--- config.mk ---
export PLATFORM = ihp-sg13g2
export DESIGN_NAME = als_backlight_gain
export DESIGN_NICKNAME = d
export VERILOG_FILES = /design/src/rtl/als_backlight_gain.sv
export SDC_FILE = /design/constraint.sdc
export NUM_CORES = 1
export LEC_CHECK = 0
export BUFFER_PORTS_ARGS = -buffer_cell sg13g2_buf_1
export CORE_ASPECT_RATIO = 0.75
export CORE_MARGIN = 18
export CORE_UTILIZATION = 67
export DETAILED_ROUTE_END_ITERATION = 6
export GPL_TIMING_DRIVEN = 1
export PLACE_DENSITY = 0.87
export SLEW_MARGIN = 15
export SYNTH_ARGS = -nofsm -noshare
export SYNTH_HDL_FRONTEND = slang
export SYNTH_SLANG_ARGS = --single-unit
--- constraint.sdc ---
create_clock -name I_clk -period 9.5 [get_ports I_clk]
set_input_delay 2.375 -clock I_clk [delete_from_list [all_inputs] [get_ports I_clk]]
set_output_delay 2.375 -clock I_clk [all_outputs]
set_load 0.005 [all_outputs]
--- src/rtl/als_backlight_gain.sv ---
// rtl/als_backlight_gain.sv - ambient-light conditioned, frame-synchronous backlight gain for the 360-zone stream
module als_backlight_gain #(
  parameter int SAMPLE_DIV = 500000,
  parameter int IIR_SHIFT  = 3,
  parameter int GAIN_MIN   = 32,
  parameter int GAIN_MAX   = 255,
  parameter int HYST       = 4
) (
  input  logic       I_clk,
  input  logic       I_rst_n,
  input  logic [7:0] I_bright,
  input  logic       I_frame_start,
  input  logic       I_zone_vld,
  input  logic [7:0] I_zone_data,
  output logic       O_zone_vld,
  output logic [7:0] O_zone_data,
  output logic [7:0] O_gain,
  output logic       O_gain_upd
);

  localparam int            CW       = (SAMPLE_DIV > 1) ? $clog2(SAMPLE_DIV) : 1;
  localparam int            AW       = 8 + IIR_SHIFT;
  localparam logic [CW-1:0] CNT_LAST = CW'(SAMPLE_DIV - 1);
  localparam logic [AW-1:0] ACC_INIT = AW'(255) << IIR_SHIFT;
  localparam logic [7:0]    G_MIN    = 8'(GAIN_MIN);
  localparam logic [7:0]    G_MAX    = 8'(GAIN_MAX);

  typedef enum logic [2:0] {IDLE, SAMPLE, MEDIAN, FILTER, MAP} state_t;

  state_t        state;
  logic [CW-1:0] cnt;
  logic          tick;
  logic [7:0]    s;
  logic [7:0]    m;
  logic [7:0]    h0;
  logic [7:0]    h1;
  logic [AW-1:0] acc;
  logic [7:0]    pending;

  logic [7:0]    lo;
  logic [7:0]    hi;
  logic [7:0]    med;
  logic [AW-1:0] acc_next;
  logic [7:0]    f;
  logic [7:0]    target;
  logic [7:0]    diff;
  logic          move;

  logic          vld1;
  logic [15:0]   p;
  logic [15:0]   prod;
  logic [15:0]   sum;

  assign tick = (cnt == CNT_LAST);

  always_ff @(posedge I_clk or negedge I_rst_n) begin
    if (!I_rst_n) begin
      cnt <= '0;
    end else if (tick) begin
      cnt <= '0;
    end else begin
      cnt <= cnt + CW'(1);
    end
  end

  // Median of three rejects a single-sample glitch from the sensor.
  always_comb begin
    lo  = (h1 < h0) ? h1 : h0;
    hi  = (h1 < h0) ? h0 : h1;
    med = s;
    if (s < lo) begin
      med = lo;
    end else if (s > hi) begin
      med = hi;
    end
  end

  always_comb begin
    acc_next = acc - (acc >> IIR_SHIFT) + AW'(m);
    f        = 8'(acc >> IIR_SHIFT);
    target   = f;
    if (f < G_MIN) begin
      target = G_MIN;
    end else if (f > G_MAX) begin
      target = G_MAX;
    end
    diff = (target >= pending) ? (target - pending) : (pending - target);
    // The rails are always reachable, even when closer than the hysteresis band.
    move = (int'(diff) >= HYST) ||
           (((target == G_MIN) || (target == G_MAX)) && (target != pending));
  end

  always_ff @(posedge I_clk or negedge I_rst_n) begin
    if (!I_rst_n) begin
      state   <= IDLE;
      s       <= '0;
      m       <= '0;
      h0      <= 8'hFF;
      h1      <= 8'hFF;
      acc     <= ACC_INIT;
      pending <= G_MAX;
    end else begin
      case (state)
        IDLE: begin
          if (tick) begin
            state <= SAMPLE;
          end
        end
        SAMPLE: begin
          s     <= I_bright;
          state <= MEDIAN;
        end
        MEDIAN: begin
          m     <= med;
          h1    <= h0;
          h0    <= s;
          state <= FILTER;
        end
        FILTER: begin
          acc   <= acc_next;
          state <= MAP;
        end
        MAP: begin
          if (move) begin
            pending <= target;
          end
          state <= IDLE;
        end
        default: state <= IDLE;
      endcase
    end
  end

  assign prod = 16'(I_zone_data) * 16'(O_gain);
  assign sum  = p + 16'd255;

  // Gain only moves on a frame boundary so a frame is never scaled by two gains.
  always_ff @(posedge I_clk or negedge I_rst_n) begin
    if (!I_rst_n) begin
      O_gain      <= G_MAX;
      O_gain_upd  <= 1'b0;
      vld1        <= 1'b0;
      p           <= '0;
      O_zone_vld  <= 1'b0;
      O_zone_data <= '0;
    end else begin
      O_gain_upd <= 1'b0;
      if (I_frame_start && (pending != O_gain)) begin
        O_gain     <= pending;
        O_gain_upd <= 1'b1;
      end
      vld1 <= I_zone_vld;
      if (I_zone_vld) begin
        p <= prod;
      end
      O_zone_vld <= vld1;
      if (vld1) begin
        O_zone_data <= 8'(sum >> 8);
      end
    end
  end

endmodule

==> results of run 1 <==
per-layer routing:
| layer | global-route usage (%) | routed length (microns) | share of wire (%) |
|---|---|---|---|
| Metal3 | 18.58 | 14420 | 48 |
| Metal4 | 0.08524 | 1079 | 3.6 |
| Metal2 | 26.02 | 14590 | 48 |
| Metal5 | 0 | 37 | 0.12 |
through the flow:
stage / cells / area (sq um) / hold slack, ns
detailed placement: 1273 / 16650 / 0.2774
CTS: 1294 / 17430 / 0.2881
global route: 1294 / 17430 / 0.2978
finish: 1294 / 17430 / 0.2801
global placement: 1273 / 16650 / 0.2651
floorplan: 1248 / 16670 / 0.1911
Yosys cell counts (all sizes together):
cell type / instances
nand2: 143
nor2: 138
o21ai: 128
xnor2: 114
dfrbpq: 108
a21oi: 93
buf: 79
inv: 59
nor2b: 59
mux2: 50
xor2: 48
nand2b: 36
nand3: 36
a22oi: 27
nor3: 25
a21o: 20
and2: 18
a221oi: 13
nor4: 12
nand3b: 9
or2: 9
nand4: 8
and3: 6
and4: 5
or3: 2
or4: 2
dlygate4sd1: 1
power by group:
group | internal [uW] | switching, uW
Combinational | 177 | 232
Clock | 253 | 136
Sequential | 673 | 19.2
Total | 1100 | 387
layout by cell type (no fill, tap or decap), types with 12 or more instances in the layout:
master and count:
a21o_1 20, a21oi_1 90, a221oi_1 13, a22oi_1 27
and2_1 18, buf_1 105, buf_16 16, dfrbpq_1 108
inv_1 61, mux2_1 49, nand2_1 143, nand2b_1 36
nand3_1 36, nor2_1 137, nor2b_1 54, nor3_1 25
nor4_1 12, o21ai_1 128, xnor2_1 114, xor2_1 48
cells by family (layout without fill, tap and decap cells):
logic type / Yosys count / in the layout / share of synthesized area, %
multiplexers: 50 / 50 / 5.454
flip-flops: 108 / 108 / 31.75
XOR/XNOR: 162 / 162 / 14.11
AND/OR/NAND/NOR: 508 / 508 / 25.55
buffers and inverters: 139 / 185 / 6.597
AO/OA/AOI/OAI: 281 / 281 / 16.54
worst paths after layout:
check	startpoint	to	slack, ns	cells after the start
worst max-delay path	I_zone_data[1]	p[14]$_DFFE_PN0P_	4.48	17
worst min-delay path	cnt[4]$_DFF_PN0_	cnt[4]$_DFF_PN0_	0.28	1
worst max register to register	O_gain[3]$_DFFE_PN1P_	p[14]$_DFFE_PN0P_	6.47	16
worst min register to register	cnt[4]$_DFF_PN0_	cnt[4]$_DFF_PN0_	0.28	1
max in group asynchronous	I_rst_n	cnt[9]$_DFF_PN0_	5.88	6
min in group asynchronous	I_rst_n	pending[6]$_DFFE_PN1P_	2.32	1
layout make-up:
type                       instances  area (sq um)  area share, %
multi-input combinational       1001         10280          58.98
sequential                       108          5291          30.36
timing repair buffer             105         762.0          4.373
clock buffer                      17         749.3          4.300
inverter                          59         324.8          1.864
clock inverter                     4         21.77         0.1249
worst max-delay path, delay by kind of cell:
family	cells	cell delay (ns)
AO/OA/AOI/OAI	8	1.22
buffers and inverters	3	0.48
XOR/XNOR	3	0.48
AND/OR/NAND/NOR	2	0.45
multiplexers	1	0.19
==> results.toml, run 1 <==
[run_status]
outcome = "finished with violations"
violations = "fanout limit"

[floorplan]
dieArea_sq_um = 37650
start_util_pct = 69.43
die_x_microns = 218.1
rows = 35
die-height_microns = 172.6
io_pins = 38
taps = 0
core_area_sq_um = 24000

[critical_path]
critPathMaxStageDelay_ns = 0.25
worstPathArrival_ns = 5.19
criticalPathCategory = "in2reg"
critPathMaxFanout = 8
crit_path_cell_trace = "buf_1 > buf_1 > nor2b_1 > xor2_1 > xnor2_1 > xnor2_1 > buf_1 > a21oi_1 > nor4_1 > a21oi_1 > o21ai_1 > a221oi_1 > o21ai_1 > o21ai_1 > a21oi_2 > mux2_1 > a22oi_1"
critPathRequiredTime_ns = 9.67
cp-start-kind = "input port"
cpMaxStageDelayCell = "nor4_1"
worstSetupEndpointType = "flip-flop"

[cells_and_area]
post-route-util_pct = 72.59
top_register = "cnt"
num-nets-final = 1312
fillers = 1099
largest_register_ffs = 19
drive_above_1_share_pct = 2.318
antenna_cells = 0
top_regs = "cnt: 19 flops, p: 16 flops, acc: 11 flops"
area_delta_synth_final_pct = 4.550

[power]
finalPower_uw = 1491
leakagePower_uw = 0.5147
vdd_ir_drop_max_v = 0.002060
p_per_area_nw_per_um2 = 85.57

[sta]
final_max_slew_viol_count = 0
final.setup.worst_slack_ns = 4.479
relSlewSlack_pct = 85.48
drv_fanout = 1
setup_tns_ns = 0
skew_ns = 0.008066
timing.final.hold_violations = 0
grt_setup_unrepaired = "false"
worst_slew_pin_slew_ns = 0.3641
clock.fmax_mhz = 199.2
finalSetupViolations = 0
min_period_ns = 5.021
post-route-period-util_pct = 52.85

[logic_synthesis]
synthCells = 1248
synth_area_leaders = "dfrbpq_1 (32%), xnor2_1 (9.9%), o21ai_1 (7.0%)"
avgSynthCellArea_sq_um = 13.36
yosysSeqAreaShare_pct = 31.75
syn_area_sq_um = 16670
synth_fp_nets = 1268
synth_top_cell_by_area = "dfrbpq_1"
ys_types = 37
yosys_warnings = 1
synth_top_area_share_pct = 31.75
ys_ff_latch = 108

[grt]
grt_usage_pct = 10.94
antenna_found_initial = 0
grt_max_degree = 17
grt_overflow = 0
grt_pass1_wl_microns = 50160
grt_pass1_vias = 8494

[clock_tree]
cts_sinks = 108
path_clk_slew_ns = 0.03
cts_max_level = 4
postCtsSetupBuffers = 0
clk_latency_ns = 0.30
holdBufCountCts = 0
cts_tree = "built"
cts_buffers = 17
clockBufferDepth = 2
cts_root_buffer = "buf_8"
post_cts_resized = 0

[drt]
drt_iter0_drc = 500
wl_per_cell_microns = 23.28
totalWireLength_microns = 30130
vias_per_cell = 6.461
remaining_drc_errors = 0
postRouteAntennaNets = 0
num_vias = 8360
first_pass_iters = 4

[run]
maxCapViolCount = 0

[place]
hpwl_microns = 22970
gp_congestion = 0.4989
pre_cts_ws_ns = 4.227
portBuffers = 37

[worst_hold_path]
hp-class = "reg2reg"
No activity file was read; power rests on OpenSTA's default activity.
==> run 2: changes to the inputs <==
Settings changed: ABC_AREA set to 1, CORE_UTILIZATION 67 to 57, PLACE_DENSITY 0.87 to 0.79.
Clock period 9.5 ns to 4.3 ns, I/O delays scaled along.
==> run 2 against run 1 <==
  * The flow still finishes with violations (fanout limit)
  * Die area is 5.2% higher
  * Via count decreased by 9.8%
  * Combinational power up 72%
  * Sequential power is 120% higher
  * Critical endpoint unchanged
  * Largest power group unchanged
==> results.toml, run 2 <==
[sta]
grt_setup_unrepaired = "false"
post-route-period-util_pct = 78.38
min_period_ns = 3.370
timing.final.hold_violations = 0
skew_ns = 0.004917
final.setup.worst_slack_ns = 0.9295
clock.fmax_mhz = 296.7
timing.hold.ws_ns = 0.2650
finalSetupViolations = 0
worst_slew_pin_slew_ns = 0.4675
final_max_slew_viol_count = 0
drv_fanout = 1
setup_tns_ns = 0
relSlewSlack_pct = 81.35

[critical_path]
cpMaxStageDelayCell = "nand3_1"
worstSetupEndpointType = "flip-flop"
crit_buf_inv = 2
critical_path.most_common_cell = "nand2_2"
crit_family = "simple AND/OR/NAND/NOR gates"
worstPathArrival_ns = 3.55
critPathRequiredTime_ns = 4.48
critPathMaxFanout = 6
cp-start-kind = "input port"
critPathMaxStageDelay_ns = 0.20
criticalPathCategory = "in2reg"

[logic_synthesis]
synth_commonest_cells = "nand2_1 (212), inv_1 (158), nor2_1 (156)"
synthCells = 1213
yosys_warnings = 1
synth_area_leaders = "dfrbpq_1 (35%), nand2_1 (10%), nor2_1 (7.5%)"
syn_area_sq_um = 15090
ys_ff_latch = 108
avgSynthCellArea_sq_um = 12.44
yosysMostFrequentCell = "nand2_1"
synth_fp_nets = 1233
ys_types = 33
yosysSeqAreaShare_pct = 35.07
synth_top_area_share_pct = 35.07
synth_top_cell_by_area = "dfrbpq_1"
synthFlopType = "dfrbpq_1"

[clock_tree]
holdBufCountCts = 0
post_cts_resized = 0
cts_buffers = 17
postCtsSetupBuffers = 0
cts_tree = "built"
path_clk_slew_ns = 0.03
clk_latency_ns = 0.30
clockBufferDepth = 2
cts_max_level = 4
cts_sinks = 108
cts_root_buffer = "buf_8"

[grt]
grt_usage_pct = 8.786
grt_pass1_wl_microns = 43140
grt_max_degree = 17
antenna_found_initial = 0
grt_overflow = 0
metal4_usage_pct = 0
grt_use_metal3_pct = 14.23
metal2_usage_pct = 21.84
grt_pass1_vias = 7465
grt_busiest_layer = "Metal2"

[drt]
num_vias = 7544
wl_per_cell_microns = 20.16
remaining_drc_errors = 0
drt_iter0_drc = 405
vias_per_cell = 5.898
totalWireLength_microns = 25780
first_pass_iters = 5
postRouteAntennaNets = 0

[cells_and_area]
area_delta_synth_final_pct = 6.218
top_register = "cnt"
mostFrequentLayoutCell = "nand2_1"
antenna_cells = 0
final_cell_mix = "nand2_1 (212), inv_1 (162), nor2_1 (156)"
drive_above_1_share_pct = 4.300
largest_register_ffs = 19
top_regs = "cnt: 19 flops, p: 16 flops, acc: 11 flops"
num-nets-final = 1297

[floorplan]
die_x_microns = 223.9
dieArea_sq_um = 39600
die-height_microns = 176.9
rows = 37
io_pins = 38
taps = 0
core_area_sq_um = 26180
start_util_pct = 57.62

[worst_hold_path]
hp-class = "reg2reg"

[run_status]
violations = "fanout limit"
outcome = "finished with violations"

[place]
hpwl_microns = 20710
portBuffers = 37
gp_congestion = 0.4857
pre_cts_ws_ns = 0.7236

[power]
finalPower_uw = 3062
p_per_area_nw_per_um2 = 191.1
leakagePower_uw = 0.7085
vdd_ir_drop_max_v = 0.01016

[run]
maxCapViolCount = 0
-- run 2: cell families after synthesis --
kind of cell	share of synthesized area [%]
compound gates	13.78
simple gates	29.49
flops	35.07
buf+inv	9.538
xor+xnor	12.12
-- run 2: worst reg2reg max path, stage by stage, from the launching register on --
cell,delay [ns]
dfrbpq_1,0.26
inv_1,0.13
nor2_2,0.16
nor2_1,0.13
nor2_1,0.14
inv_1,0.08
nand2_1,0.07
nor2b_1,0.07
a221oi_1,0.17
nand2b_1,0.12
nand2_1,0.11
buf_1,0.16
inv_1,0.11
nand2_1,0.07
o21ai_1,0.06
xor2_1,0.14
nand2_1,0.07
nor4_1,0.15
nand3_1,0.13
nand2_2,0.07
buf_1,0.13
buf_1,0.18
nand2_1,0.08
o21ai_1,0.04
-- run 2: cell type report --
type	count	area, sq um
Clock buffer	17	749.3
Clock inverter	4	21.77
Multi-Input combinational cell	897	8357
Inverter	167	981.6
Fill cell	1432	10160
Timing Repair Buffer	86	624.2
Sequential cell	108	5291
-- run 2: where the power goes --
part	internal (uW)	total [uW]	switching, uW
clock	559	847	287
combinational	307	705	398
sequential	1480	1510	31.3
total	2350	3060	716
-- run 2: final timing paths --
kind	startpoint	to	slack, ns	cells after the start
setup / recovery	I_zone_data[1]	p[14]$_DFFE_PN0P_	0.93	30
hold / removal	vld1$_DFF_PN0_	O_zone_vld$_DFF_PN0_	0.26	0
setup reg to reg	acc[8]$_DFFE_PN1P_	pending[0]$_DFFE_PN1P_	1.35	23
hold reg to reg	vld1$_DFF_PN0_	O_zone_vld$_DFF_PN0_	0.26	0
max in group asynchronous	I_rst_n	O_gain[1]$_DFFE_PN1P_	2.27	5
min in group asynchronous	I_rst_n	h0[5]$_DFFE_PN1P_	1.07	1
-- run 2: stage by stage --
| step | util (%) | instance area [sq um] | instances |
|---|---|---|---|
| finish | 61.21 | 16020 | 1279 |
| global route | 61.21 | 16020 | 1279 |
| CTS | 61.21 | 16020 | 1279 |
| detailed placement | 58.26 | 15250 | 1258 |
| global placement | 58.26 | 15250 | 1258 |
| floorplan | - | 15090 | 1213 |
-- run 2: metal layers --
layer | wire length (microns) | part of all wire (%) | up-vias
Metal1 | - | - | 4063
Metal2 | 13430 | 52 | 3301
Metal3 | 11470 | 44 | 178
Metal4 | 873 | 3.4 | 2
Metal5 | 12 | 0.047 | -
==> run 3: changes to the inputs <==
Settings changed: ABC_AREA 1 to 0, CORE_UTILIZATION 57 to 64, PLACE_DENSITY 0.79 to 0.83.
Clock period 4.3 ns to 3.3 ns, I/O delays scaled along.
==> run 3 against run 2 <==
  * Global-route usage rose by 1.6 points
  * Highest routed layer unchanged
  * Sequential power increased by 32%
  * Largest cell class unchanged
  * Routed wire length rose by 17%
  * The run still ends with fanout limit unresolved
==> results.toml, run 3 (same netlist as run 1, synthesis figures left out) <==
[run_status]
outcome = "finished with violations"
violations = "fanout limit"

[sta]
final_max_slew_viol_count = 0
skew_ns = 0.01978
post-route-period-util_pct = 93.91
worst_slew_pin_slew_ns = 0.4228
finalSetupViolations = 0
setup_tns_ns = 0
timing.final.hold_violations = 0
timing.hold.ws_ns = 0.2808
grt_setup_unrepaired = "false"
min_period_ns = 3.099
clock.fmax_mhz = 322.7
relSlewSlack_pct = 83.14
drv_fanout = 1

[clock_tree]
path_clk_slew_ns = 0.03
cts_sinks = 108
clk_latency_ns = 0.31
cts_max_level = 4
clockBufferDepth = 2
cts_root_buffer = "buf_8"
cts_buffers = 17
cts_tree = "built"

[cells_and_area]
fillers = 1260
drive_above_1_share_pct = 2.506
multi_input_area_sq_um = 10290
area_delta_synth_final_pct = 5.639
top_regs = "cnt: 19 flops, p: 16 flops, acc: 11 flops"
mostFrequentLayoutCell = "nand2_1"
regArea_sq_um = 5291
antenna_cells = 0
num-nets-final = 1335
final_cell_mix = "nand2_1 (143), nor2_1 (137), o21ai_1 (128)"
largest_register_ffs = 19
final_cells = 1317
top_register = "cnt"

[worst_hold_path]
min_to = "cnt[4]$_DFF_PN0_"
hp-class = "reg2reg"
holdPathStages = 1
hold_path.startpoint = "cnt[4]$_DFF_PN0_"

[place]
place_inst = 1292
gp_congestion = 0.4982
hpwl_microns = 23470
portBuffers = 37

[critical_path]
startpoint = "I_zone_data[1]"
cp-start-kind = "input port"
worstSetupEndpointType = "flip-flop"
critPathRequiredTime_ns = 3.48
criticalPathCategory = "in2reg"
regToRegEndpoint = "acc[9]$_DFFE_PN1P_"
worstPathArrival_ns = 3.28
critPathMaxFanout = 6
ff2ff_path_depth = 14
r2r_start = "acc[4]$_DFFE_PN1P_"
rrSetupSlack_ns = 0.48

[grt]
grt_pass1_wl_microns = 49560
grt_overflow = 0
grt_pass1_vias = 8490
grt_usage_pct = 10.34
antenna_found_initial = 0
grt_max_degree = 17

[floorplan]
taps = 0
die_x_microns = 222.3
die-height_microns = 175.8
io_pins = 38
dieArea_sq_um = 39080
core_area_sq_um = 25280
start_util_pct = 65.93
rows = 36

[power]
vdd_ir_drop_max_v = 0.006982
leakagePower_uw = 0.5729
p_per_area_nw_per_um2 = 245.2

[drt]
postRouteAntennaNets = 0
wl_per_cell_microns = 22.82
num_vias = 8397
drt_iter0_drc = 482
first_pass_iters = 4
vias_per_cell = 6.376
remaining_drc_errors = 0
totalWireLength_microns = 30050

[run]
maxCapViolCount = 0
-- run 3: cell count changes in the layout (fill, tap and decap cells not counted), moves of 19 or more --
cell	delta
inv_1	-101
nand2_1	-69
mux2_1	+49
xnor2_1	+41
buf_1	+40
o21ai_1	+37
nor2b_1	+36
nand3_1	-26
nand2_2	-24
nor2_1	-19
-- run 3: power breakdown --
part | switching [uW] | internal [uW] | total [uW]
Clock | 382 | 730 | 1110
Sequential | 54.1 | 1940 | 1990
Combinational | 676 | 537 | 1210
Total | 1110 | 3200 | 4320
-- run 3: final cells by class --
cell class | instances | area share (%)
clock buffers | 17 | 4.256
clock inverters | 4 | 0.1237
inverters | 59 | 1.845
multi-input cells | 1001 | 58.43
flip-flops and latches | 108 | 30.05
repair buffers | 128 | 5.297
-- run 3: how the worst max path moves through the flow --
stage,end,slack (ns),cells past startpoint
after global routing,p[15]$_DFFE_PN0P_,0.001,15
after floorplan,p[15]$_DFFE_PN0P_,0.20,16
after detailed placement,p[14]$_DFFE_PN0P_,-0.11,16
after global placement,p[14]$_DFFE_PN0P_,0.05,16
final,p[15]$_DFFE_PN0P_,0.20,17
after CTS,p[14]$_DFFE_PN0P_,0.21,16
-- run 3: worst max-delay path, cell delays in order --
cell and delay (ns):
buf_1 0.11, nor2b_1 0.20, xnor2_1 0.13, buf_2 0.11, buf_1 0.09, mux2_1 0.19, nor2_1 0.10, xnor2_1 0.19
nand2_1 0.13, a21oi_1 0.14, o21ai_1 0.11, a221oi_1 0.22, o21ai_1 0.13, o21ai_1 0.17, a21oi_2 0.14, a221oi_1 0.20
a21oi_1 0.09
-- run 3: repair_timing --
item,4_1_cts,5_1_grt
setup buffers,0,4
gates resized for setup,0,1
endpoints found under the setup margin,0,2
hold buffers,0,0
-- run 3: per-stage QoR --
| stage | area [sq um] | utilization (%) | power (uW) | setup slack (ns) |
|---|---|---|---|---|
| global placement | 16790 | 66.44 | 3154 | 0.04760 |
| CTS | 17570 | 69.49 | 4314 | 0.2124 |
| detailed placement | 16790 | 66.44 | 3196 | -0.1129 |
| floorplan | 16670 | - | 2929 | 0.2008 |
| finish | 17610 | 69.65 | 4317 | 0.2011 |
| global route | 17610 | 69.65 | 4529 | 0.001367 |
-- run 3: layer usage --
metal / track usage [%] / vias to the layer above / wire, microns
Metal3: 18.69 / 198 / 14980
Metal1: - / 4396 / -
Metal5: 0 / - / 27
Metal2: 23.00 / 3798 / 14360
Metal4: 0.01115 / 5 / 685
